==> src/rtl/ctrl_seq_unit.sv <==
// Registered control unit: decodes one opcode per cycle into an EX register,
// keeps the architectural flags, and stalls fetch for multiplies and taken jumps.
module ctrl_seq_unit #(
   parameter int unsigned OP_W      = 6,
   parameter int unsigned MUL_LAT   = 3,
   parameter int unsigned FLAG_MODE = 0
) (
   input  logic            clk,
   input  logic            rst,
   input  logic            op_valid,
   input  logic [OP_W-1:0] op,
   output logic            op_ready,
   input  logic            zf_in,
   input  logic            sf_in,
   input  logic            cf_in,
   output logic            ex_valid,
   output logic [3:0]      alu_op,
   output logic            imm_select,
   output logic            wreg,
   output logic            jmp_select,
   output logic            illegal,
   output logic            zf,
   output logic            sf,
   output logic            cf
);

   localparam int unsigned CNT_W = (MUL_LAT > 1) ? $clog2(MUL_LAT) : 1;
   localparam int unsigned ALU_W = 4;

   typedef enum logic {
      ST_RUN = 1'b0,
      ST_MUL = 1'b1
   } state_e;

   state_e             state_q, state_d;
   logic [CNT_W-1:0]   cnt_q, cnt_d;
   logic               ex_valid_q, ex_valid_d;
   logic [ALU_W-1:0]   alu_q, alu_d;
   logic               imm_q, imm_d;
   logic               wreg_q, wreg_d;
   logic               jmp_q, jmp_d;
   logic               ill_q, ill_d;
   logic               wr_q, wr_d;
   logic               fset_q, fset_d;
   logic [2:0]         flags_q, flags_d;

   logic [ALU_W-1:0]   dec_alu;
   logic               dec_imm, dec_wr, dec_fset, dec_mul, dec_jmp, dec_ill;
   logic               op_hi_nz;
   logic               fwd;
   logic [2:0]         flags_in, eff;
   logic               accept;

   // Condition for jump selector c given flags f = {zf, sf, cf}.
   function automatic logic jmp_cond(input logic [3:0] c, input logic [2:0] f);
      logic z, s, cy;
      z  = f[2];
      s  = f[1];
      cy = f[0];
      case (c)
         4'd0:    jmp_cond = 1'b1;
         4'd1:    jmp_cond = z;
         4'd2:    jmp_cond = ~z;
         4'd3:    jmp_cond = s & ~z;
         4'd4:    jmp_cond = s | z;
         4'd5:    jmp_cond = ~s & ~z;
         4'd6:    jmp_cond = ~s | z;
         4'd7:    jmp_cond = cy;
         4'd8:    jmp_cond = ~cy;
         4'd9:    jmp_cond = z;
         4'd10:   jmp_cond = ~z;
         default: jmp_cond = 1'b0;
      endcase
   endfunction

   // Opcode decode of the incoming fetch word.
   always_comb begin
      dec_alu  = '0;
      dec_imm  = 1'b0;
      dec_wr   = 1'b0;
      dec_fset = 1'b0;
      dec_mul  = 1'b0;
      dec_jmp  = 1'b0;
      dec_ill  = 1'b0;
      op_hi_nz = (op >> 6) != '0;
      if (op_hi_nz) begin
         dec_ill = 1'b1;
      end else if (!op[5] && (op[3:0] <= 4'd9)) begin
         dec_imm  = op[4];
         dec_wr   = (op[3:0] != 4'd9);
         dec_fset = (FLAG_MODE != 0) || (op[3:0] == 4'd9);
         dec_mul  = (op[3:0] == 4'd2);
         case (op[3:0])
            4'd0:    dec_alu = 4'b0000;
            4'd1:    dec_alu = 4'b0100;
            4'd2:    dec_alu = 4'b0001;
            4'd3:    dec_alu = 4'b0010;
            4'd4:    dec_alu = 4'b0110;
            4'd5:    dec_alu = 4'b1010;
            4'd6:    dec_alu = 4'b0011;
            4'd7:    dec_alu = 4'b0111;
            4'd8:    dec_alu = 4'b1011;
            4'd9:    dec_alu = 4'b0100;
            default: dec_alu = 4'b0000;
         endcase
      end else if ((op[5:4] == 2'b11) && (op[3:0] <= 4'd10)) begin
         dec_jmp = 1'b1;
      end else begin
         dec_ill = 1'b1;
      end
   end

   // Next-state, handshake and flag forwarding.
   always_comb begin
      state_d    = state_q;
      cnt_d      = cnt_q;
      ex_valid_d = ex_valid_q;
      alu_d      = alu_q;
      imm_d      = imm_q;
      wr_d       = wr_q;
      fset_d     = fset_q;
      ill_d      = ill_q;
      jmp_d      = 1'b0;
      wreg_d     = 1'b0;
      flags_d    = flags_q;

      fwd      = ex_valid_q & fset_q & (state_q == ST_RUN);
      flags_in = {zf_in, sf_in, cf_in};
      eff      = fwd ? flags_in : flags_q;
      if (fwd) flags_d = flags_in;

      op_ready = (state_q == ST_RUN) & ~(ex_valid_q & jmp_q);
      accept   = op_valid & op_ready;

      case (state_q)
         ST_RUN: begin
            if (accept) begin
               ex_valid_d = 1'b1;
               alu_d      = dec_alu;
               imm_d      = dec_imm;
               wr_d       = dec_wr;
               fset_d     = dec_fset;
               ill_d      = dec_ill;
               jmp_d      = dec_jmp & jmp_cond(op[3:0], eff);
               if (dec_mul && (MUL_LAT > 1)) begin
                  state_d = ST_MUL;
                  cnt_d   = CNT_W'(MUL_LAT - 1);
               end else begin
                  wreg_d = dec_wr;
               end
            end else begin
               ex_valid_d = 1'b0;
               alu_d      = '0;
               imm_d      = 1'b0;
               wr_d       = 1'b0;
               fset_d     = 1'b0;
               ill_d      = 1'b0;
            end
         end
         ST_MUL: begin
            cnt_d = cnt_q - 1'b1;
            // Counter at 1: the coming cycle is the multiply's final EX cycle.
            if (cnt_q == CNT_W'(1)) begin
               state_d = ST_RUN;
               wreg_d  = wr_q;
            end
         end
         default: state_d = ST_RUN;
      endcase
   end

   always_ff @(posedge clk or posedge rst) begin
      if (rst) begin
         state_q    <= ST_RUN;
         cnt_q      <= '0;
         ex_valid_q <= 1'b0;
         alu_q      <= '0;
         imm_q      <= 1'b0;
         wreg_q     <= 1'b0;
         jmp_q      <= 1'b0;
         ill_q      <= 1'b0;
         wr_q       <= 1'b0;
         fset_q     <= 1'b0;
         flags_q    <= '0;
      end else begin
         state_q    <= state_d;
         cnt_q      <= cnt_d;
         ex_valid_q <= ex_valid_d;
         alu_q      <= alu_d;
         imm_q      <= imm_d;
         wreg_q     <= wreg_d;
         jmp_q      <= jmp_d;
         ill_q      <= ill_d;
         wr_q       <= wr_d;
         fset_q     <= fset_d;
         flags_q    <= flags_d;
      end
   end

   assign ex_valid   = ex_valid_q;
   assign alu_op     = alu_q;
   assign imm_select = imm_q;
   assign wreg       = wreg_q;
   assign jmp_select = jmp_q;
   assign illegal    = ill_q;
   assign zf         = flags_q[2];
   assign sf         = flags_q[1];
   assign cf         = flags_q[0];

endmodule

==> config.mk <==
export PLATFORM = asap7
export DESIGN_NAME = ctrl_seq_unit
export DESIGN_NICKNAME = d
export VERILOG_FILES = /design/src/rtl/ctrl_seq_unit.sv
export SDC_FILE = /design/constraint.sdc
export NUM_CORES = 1
export LEC_CHECK = 0
export ABC_AREA = 1
export BUFFER_PORTS_ARGS = -buffer_cell BUFx2_ASAP7_75t_R
export CORE_ASPECT_RATIO = 0.75
export CORE_UTILIZATION = 35
export CORNER = WC
export DETAILED_ROUTE_END_ITERATION = 16
export GPL_ROUTABILITY_DRIVEN = 1
export PLACE_DENSITY = 0.54
export SLEW_MARGIN = 25
export SYNTH_ARGS = -nofsm -noshare
export SYNTH_HDL_FRONTEND = slang
export SYNTH_SLANG_ARGS = --single-unit
==> constraint.sdc <==
# times in ps, capacitances in fF
create_clock -name clk -period 420 [get_ports clk]
set_input_delay 84 -clock clk [delete_from_list [all_inputs] [get_ports clk]]
set_output_delay 84 -clock clk [all_outputs]
set_load 10 [all_outputs]
==> results of run 1 <==
state kept, by name, indices dropped and copies added, names as in the netlist:
name        count
illegal         1
wreg            1
wr_q            1
ex_valid        1
flags_q         3
imm_select      1
cnt_q           2
state_q         1
alu_op          4
jmp_select      1
fset_q          1
layout make-up:
cell class	instances	area, um^2
sequential	17	6.444
inverter	29	1.414
timing repair buffer	26	1.910
multi-input combinational	73	7.757
tap	42	1.225
tie	17	0.7436
clock buffer	4	0.4228
fill	265	25.09
per-stage QoR:
step | util [%] | total power (W)
floorplan | - | 0.00009971
global placement | 43.28 | 0.0001055
detailed placement | 43.28 | 0.0001057
CTS | 44.22 | 0.0001317
global route | 44.25 | 0.0001357
finish | 44.25 | 0.0001305
final timing paths:
| path | from | slack, ps | cells past startpoint | to |
|---|---|---|---|---|
| setup / recovery | ex_valid | 36 | 2 | op_ready |
| hold / removal | rst | 35 | 2 | illegal |
| setup reg to reg | ex_valid | 43 | 9 | jmp_select |
| hold reg to reg | illegal | 83 | 1 | illegal |
| max in group asynchronous | rst | 349 | 2 | alu_op[2] |
| min in group clk | cf_in | 47 | 3 | flags_q[0] |
logic make-up after synthesis:
| logic type | share of synthesized area (%) |
|---|---|
| AOI/OAI and AO/OA | 22.85 |
| xor gates and xnor gates | 1.051 |
| buffers and inverters | 14.45 |
| DFF | 38.70 |
| other | 0.2627 |
| and+or+nand+nor | 22.68 |
metal layers:
metal  part of all wire (%)  up-vias
M3                       42       56
M2                       46      613
M6                        0        0
M7                        0        -
M4                      8.1       11
M1                        -      460
M5                      2.6        0
cells in the mapped netlist (all sizes together):
cell type | count | area, um^2
AND2 | 5 | 0.4957
AND3 | 5 | 0.4520
AO21 | 7 | 0.6269
AO22 | 1 | 0.1312
AO32 | 6 | 0.6998
AOI21 | 6 | 0.6998
BUF | 10 | 1.006
DFFASRHQN | 17 | 6.444
INV | 29 | 1.400
NAND2 | 15 | 1.545
NAND3 | 2 | 0.3208
NOR2 | 10 | 0.8748
OA21 | 3 | 0.3062
OA211 | 1 | 0.1166
OAI21 | 8 | 0.9331
OAI22 | 2 | 0.2916
OR3 | 1 | 0.08748
TIEHI | 1 | 0.04374
XOR2 | 1 | 0.1750
power by group:
| group | total [W] | switching, W | internal [W] |
|---|---|---|---|
| sequential | 0.0000419 | 0.00000458 | 0.0000373 |
| clock | 0.0000260 | 0.0000125 | 0.0000136 |
| combinational | 0.0000626 | 0.0000433 | 0.0000191 |
| total | 0.000131 | 0.0000604 | 0.0000699 |
worst max-delay path, stage by stage (launching register included):
cell and delay [ps]:
DFFASRHQNx1 124, OA21x2 51, BUFx2 56
==> flow_metrics.tcl, run 1 <==
set metrics [dict create \
    tightest_slew_ps 120.2 \
    min_path_type "in -> async" \
    hold_violations 0 \
    ant_nets 0 \
    cts_buffer_depth 2 \
    gr-usage-m3_pct 9.630 \
    busiest_layer "M2" \
    p_per_area_nw_per_um2 6555 \
    layout-drive-gt1-share_pct 28.92 \
    critPathMaxFanout 3 \
    routed_via_density 5.481 \
    min_period_ps 383.6 \
    cp-start-kind "register" \
    cts_sinks 17 \
    max_freq_mhz 2607 \
    grt_max_degree 18 \
    holdWs_ps 34.97 \
    cts_hold_buf 0 \
    crit_type "reg -> out" \
    wl_m3_um 131 \
    h-tree-depth 1 \
    first_iter_violations 12 \
    syn_area_um2 16.65 \
    finish.net_count 179 \
    clock-skew-final_ps 5.777 \
    setup_tns_ps 0 \
    die_w_um 9.964 \
    dpl_cell_area_um2 19.48 \
    cts_setup_buffers 0 \
    grt_pass1_wl_um 527 \
    routedWlPerCell_um 1.486 \
    rsz0062_at_grt "no" \
    synth_seq_cells 17 \
    critPathArrivalTime_ps 300 \
    place_congestion 0.4881 \
    numPortBuffers 24 \
    dp_slack_ps 43.29 \
    coreArea_um2 45.01 \
    grt_usage_pct 5.273 \
    dp_hpwl_um 258.6 \
    required_ps 336 \
    path_clk_slew_ps 50 \
    gr-total-overflow 0 \
    firstDrtPassIters 2 \
    outcome "finished, final reports clean" \
    cts-root-buf "BUFx2" \
    die_h_um 7.973 \
    setup_viol 0 \
    cts_inserted_buffers 3 \
    row_count 21 \
    layout_common_cells "28 x BUFx2, 26 x INVx1, 17 x DFFASRHQNx1, 17 x TIEHIx1, 11 x NAND2x1" \
    synth_warnings 1 \
    ys_seq_area_share_pct 38.70 \
    die_area_um2 79.44 \
    cts-resized-gates 0 \
    start_util_pct 36.99 \
    syn_area_per_cell_um2 0.1281 \
    mostFrequentLayoutCell "BUFx2" \
    tritoncts "done" \
    fin_ws_ps 36.45 \
    grtUsagem4_pct 2.667 \
    vias 1140 \
    p_leak_nw 189.1 \
    fin_crit_sh_pct 91.32 \
    syn_to_final_growth_pct 19.62 \
    maxSlewHeadroom_pct 62.45 \
    ios 25 \
    place_inst 204 \
    use_m2_pct 12.26 \
    diodes 0 \
    grt_pass1_vias 1123 \
    worst_ir_drop_vdd_mv 2.034 \
    synthCells 130 \
    stdcell_count 208 \
    stdcell_area_um2 19.92 \
    maxCapViolCount 0 \
    wl_um 309 \
    ys_types 28 \
    wl_m2_um 143 \
    drc 0 \
    critPathCaptureType "output pin" \
    maxSlewViolCount 0 \
    insertion_delay_ps 67 \
    m4_length_um 25 \
]
No activity file was read; power rests on OpenSTA's default activity.
==> run 2: changes to the inputs <==
--- a/config.mk
+++ b/config.mk
@@ -12,7 +12,6 @@
 export CORNER = WC
 export DETAILED_ROUTE_END_ITERATION = 16
 export GPL_ROUTABILITY_DRIVEN = 1
-export PLACE_DENSITY = 0.54
 export SLEW_MARGIN = 25
 export SYNTH_ARGS = -nofsm -noshare
 export SYNTH_HDL_FRONTEND = slang
==> constraint.sdc (replaced) <==
# times in ps, capacitances in fF
create_clock -name clk -period 490 [get_ports clk]
set_input_delay 98 -clock clk [delete_from_list [all_inputs] [get_ports clk]]
set_output_delay 98 -clock clk [all_outputs]
set_load 10 [all_outputs]
==> flow_metrics.tcl, run 2 (same netlist as run 1, synthesis figures left out) <==
set metrics [dict create \
    outcome "finished, final reports clean" \
    mostFrequentLayoutCell "BUFx2" \
    gr-usage-m3_pct 9.125 \
    min_period_ps 426.3 \
    required_ps 392 \
    critPathMaxFanout 4 \
    diodes 0 \
    maxSlewViolCount 0 \
    layout-drive-gt1-share_pct 28.74 \
    dp_hpwl_um 258.9 \
    crit_type "reg -> out" \
    critPathArrivalTime_ps 328 \
    setup_viol 0 \
    fin_crit_sh_pct 87.00 \
    routedWlPerCell_um 1.464 \
    place_congestion 0.4962 \
    first_iter_violations 15 \
    syn_to_final_growth_pct 20.58 \
    stdcell_area_um2 20.08 \
    r2r-end "jmp_select" \
    hold_violations 0 \
    wl_um 306 \
    power_w 0.0001124 \
    dp_slack_ps 93.99 \
    ff2ff_path_depth 7 \
    cts_inserted_buffers 3 \
    cts-resized-gates 0 \
    busiest_layer "M2" \
    finish.net_count 180 \
    max_freq_mhz 2346 \
    rsz0062_at_grt "no" \
    grt_pass1_wl_um 495 \
    setup_tns_ps 0 \
    insertion_delay_ps 66 \
    critPathCaptureType "output pin" \
    layout_common_cells "28 x BUFx2, 27 x INVx1, 17 x DFFASRHQNx1, 17 x TIEHIx1, 11 x NAND2x1" \
    numPortBuffers 24 \
    path_clk_slew_ps 48 \
    use_m2_pct 11.60 \
    stdcell_count 209 \
    cts_setup_buffers 0 \
    grtUsagem4_pct 2.462 \
    cts_sinks 17 \
    grt_max_degree 18 \
    tightest_slew_ps 128.1 \
    coreArea_um2 45.01 \
    cts_hold_buf 0 \
    r2r-start "state_q" \
    fillers 250 \
    clock-skew-final_ps 5.293 \
    die_w_um 9.964 \
    place_inst 203 \
    p_per_area_nw_per_um2 5596 \
    grt_usage_pct 5.026 \
    drc 0 \
    cts-root-buf "BUFx2" \
    gr-total-overflow 0 \
    tritoncts "done" \
    ios 25 \
    vias 1170 \
    row_count 21 \
    fin_ws_ps 63.71 \
    cp-start-kind "register" \
    reg2reg_slack_ps 93 \
    cts_buffer_depth 2 \
    firstDrtPassIters 2 \
    min_path_type "in -> async" \
    maxSlewHeadroom_pct 59.97 \
    die_h_um 7.973 \
    grt_pass1_vias 1097 \
    h-tree-depth 1 \
    die_area_um2 79.44 \
    largest_reg_flops 4 \
    start_util_pct 36.99 \
    maxCapViolCount 0 \
    ant_nets 0 \
    routed_via_density 5.598 \
    worst_ir_drop_vdd_mv 1.460 \
    p_leak_nw 191.2 \
    dpl_cell_area_um2 19.39 \
]
## run 2: cell count changes in the layout (fill, tap and decap cells not counted)
| cell | delta |
|---|---|
| BUFx3 | -1 |
| INVx1 | +1 |
| INVx2 | -1 |
| BUFx6f | +1 |
| BUFx4f | +1 |
## run 2: power breakdown
part / switching, W / internal (W) / total [W]
clock: 0.0000104 / 0.0000116 / 0.0000220
combinational: 0.0000367 / 0.0000167 / 0.0000536
sequential: 0.00000477 / 0.0000319 / 0.0000368
total: 0.0000519 / 0.0000603 / 0.000112
## run 2: per-stage QoR
| stage | util [%] | hold WS (ps) |
|---|---|---|
| final | 44.61 | 33.99 |
| after global placement | 43.08 | 82.45 |
| after floorplan | - | 78.10 |
| after detailed placement | 43.08 | 83.60 |
| after CTS | 44.02 | 60.02 |
| after global routing | 44.61 | 31.01 |
## run 2: how the worst max path moves through the flow
| stage | end | depth (start not counted) | start | slack (ps) |
|---|---|---|---|---|
| 6_report | op_ready | 2 | state_q | 64 |
| 5_1_grt | op_ready | 2 | state_q | 55 |
| 4_1_cts | op_ready | 2 | state_q | 62 |
| 3_5_place_dp | jmp_select | 7 | state_q | 94 |
| 3_3_place_gp | jmp_select | 7 | state_q | 99 |
| 2_1_floorplan | jmp_select | 9 | ex_valid | 97 |
## run 2: layout make-up
type | count | area [um^2] | share of cell area, %
Multi-Input combinational cell | 73 | 7.757 | 38.63
Inverter | 29 | 1.400 | 6.972
Tap cell | 42 | 1.225 | 6.100
Clock buffer | 4 | 0.4228 | 2.106
Timing Repair Buffer | 27 | 2.085 | 10.38
Tie cell | 17 | 0.7436 | 3.704
Sequential cell | 17 | 6.444 | 32.10
## run 2: critical path, cell delays in order (launching register included)
cell and delay, ps:
DFFASRHQNx1 145, OA21x2 56, BUFx2 60
## run 2: metal layers
layer  routed length (um)  vias to the layer above
M7                      0                        -
M6                      0                        0
M5                     11                        0
M4                     28                       14
M3                    130                       54
M2                    135                      640
M1                      -                      462
==> run 3: changes to the inputs <==
--- a/config.mk
+++ b/config.mk
@@ -8,10 +8,11 @@
 export ABC_AREA = 1
 export BUFFER_PORTS_ARGS = -buffer_cell BUFx2_ASAP7_75t_R
 export CORE_ASPECT_RATIO = 0.75
-export CORE_UTILIZATION = 35
+export CORE_UTILIZATION = 50
 export CORNER = WC
 export DETAILED_ROUTE_END_ITERATION = 16
 export GPL_ROUTABILITY_DRIVEN = 1
+export PLACE_DENSITY = 0.74
 export SLEW_MARGIN = 25
 export SYNTH_ARGS = -nofsm -noshare
 export SYNTH_HDL_FRONTEND = slang
==> flow_metrics.tcl, run 3 (same netlist as run 1, synthesis figures left out) <==
set metrics [dict create \
    cp_cell_sequence "OA21x2 > BUFx2" \
    switchingPower_w 0.00005179 \
    critPathArrivalTime_ps 332 \
    layout-drive-gt1-share_pct 28.74 \
    wl_um 290 \
    grt_max_degree 18 \
    endpoint "op_ready" \
    grt_pass1_vias 1158 \
    die_w_um 8.663 \
    row_count 18 \
    diodes 0 \
    largest_reg_flops 4 \
    crit_family "flip-flops" \
    slowest_delay_ps 146 \
    ff2ff_path_depth 7 \
    rsz0062_at_grt "no" \
    path_clk_slew_ps 50 \
    final_util_pct 62.16 \
    dp_hpwl_um 240.2 \
    critPathCaptureType "output pin" \
    clock-skew-final_ps 6.372 \
    cp-startpoint "state_q" \
    reg2reg_slack_ps 92 \
    vias 1186 \
    setup_tns_ps 0 \
    holdWs_ps 36.54 \
    start_util_pct 52.00 \
    coreArea_um2 32.02 \
    setup_viol 0 \
    insertion_delay_ps 67 \
    firstDrtPassIters 2 \
    fin_crit_sh_pct 87.66 \
    gr-total-overflow 0 \
    maxSlewHeadroom_pct 59.70 \
    seq_power_share_pct 32.8 \
    wl_m2_um 120 \
    clkPwrFrac_pct 19.8 \
    p_leak_nw 191.2 \
    max_freq_mhz 2328 \
    min_path_type "in -> async" \
    maxCapViolCount 0 \
    grt_pass1_wl_um 499 \
    routed_via_density 5.842 \
    crit_type "reg -> out" \
    fillers 181 \
    outcome "finished, final reports clean" \
    cp_slowest_cell "DFFASRHQNx1" \
    cp-start-kind "register" \
    min_period_ps 429.5 \
    cts-resized-gates 0 \
    ff_latch_area_um2 6.444 \
    p_per_area_nw_per_um2 5641 \
    layout_common_cells "28 x BUFx2, 27 x INVx1, 17 x DFFASRHQNx1, 17 x TIEHIx1, 11 x NAND2x1" \
    cts_setup_buffers 0 \
    tightest_slew_ps 128.9 \
    syn_to_final_growth_pct 19.53 \
    h-tree-depth 1 \
    cts_hold_buf 0 \
    swShare_pct 46.13 \
    r2r-start "state_q" \
    maxSlewViolCount 0 \
    required_ps 392 \
    critPathMaxFanout 4 \
    cts-root-buf "BUFx2" \
    die_area_um2 60.62 \
    worst-path-buf-inv 1 \
    die_h_um 6.997 \
    routedWlPerCell_um 1.429 \
    drc 0 \
    cp_num_cells 2 \
    worst_ir_drop_vdd_mv 1.205 \
    tritoncts "done" \
    dpl_cell_area_um2 19.22 \
    r2r-end "jmp_select" \
    cts_buffer_depth 2 \
    cts_inserted_buffers 3 \
    first_iter_violations 5 \
    place_congestion 0.4822 \
    mostFrequentLayoutCell "BUFx2" \
    ant_nets 0 \
    internal_power_w 0.00006029 \
    numPortBuffers 24 \
    power_w 0.0001123 \
    ios 25 \
    multi_input_comb_area_um2 7.757 \
    finish.net_count 180 \
    stdcell_area_um2 19.90 \
    wl_m3_um 129 \
    p_comb_share_pct 47.4 \
    hold_violations 0 \
    grt_usage_pct 6.301 \
    m4_length_um 32 \
    cts_sinks 17 \
]
## run 3: cell counts in the layout (fill, tap and decap cells not counted)
No cell type changed its count.
## run 3: cell type report
| class | instances | share of cell area [%] |
|---|---|---|
| inverters | 29 | 7.033 |
| repair buffers | 27 | 10.48 |
| flip-flops and latches | 17 | 32.38 |
| multi-input cells | 73 | 38.97 |
| tie cells | 17 | 3.736 |
| well taps | 36 | 5.275 |
| clock buffers | 4 | 2.125 |
## run 3: worst min-delay path by stage
| stage | slack (ps) | endpoint |
|---|---|---|
| floorplan | 78 | alu_op[0] |
| global placement | 82 | illegal |
| detailed placement | 83 | illegal |
| CTS | 61 | imm_select |
| global route | 34 | cnt_q[0] |
| finish | 37 | ex_valid |
## run 3: metal layers
layer	share of wire, %	GRT usage [%]	vias to the layer above
M6	0	0	0
M5	2.8	1.447	0
M1	-	-	462
M3	44	12.13	69
M4	11	2.607	10
M7	0	0	-
M2	41	14.56	645
## run 3: per-stage QoR
step           instances  worst slack (ps)
6_report             203             60.45
5_1_grt              203             52.20
4_1_cts              201             59.89
3_5_place_dp         197             93.28
3_3_place_gp         197             101.0
2_1_floorplan        146             96.99
## run 3: power by group through the flow
stage	logic [W]	registers (W)	clock network (W)
5_1_grt	0.0000555	0.0000373	0.0000236
6_report	0.0000532	0.0000368	0.0000222
3_5_place_dp	0.0000529	0.0000377	0
3_3_place_gp	0.0000526	0.0000375	0
4_1_cts	0.0000530	0.0000369	0.0000225
2_1_floorplan	0.0000494	0.0000361	0
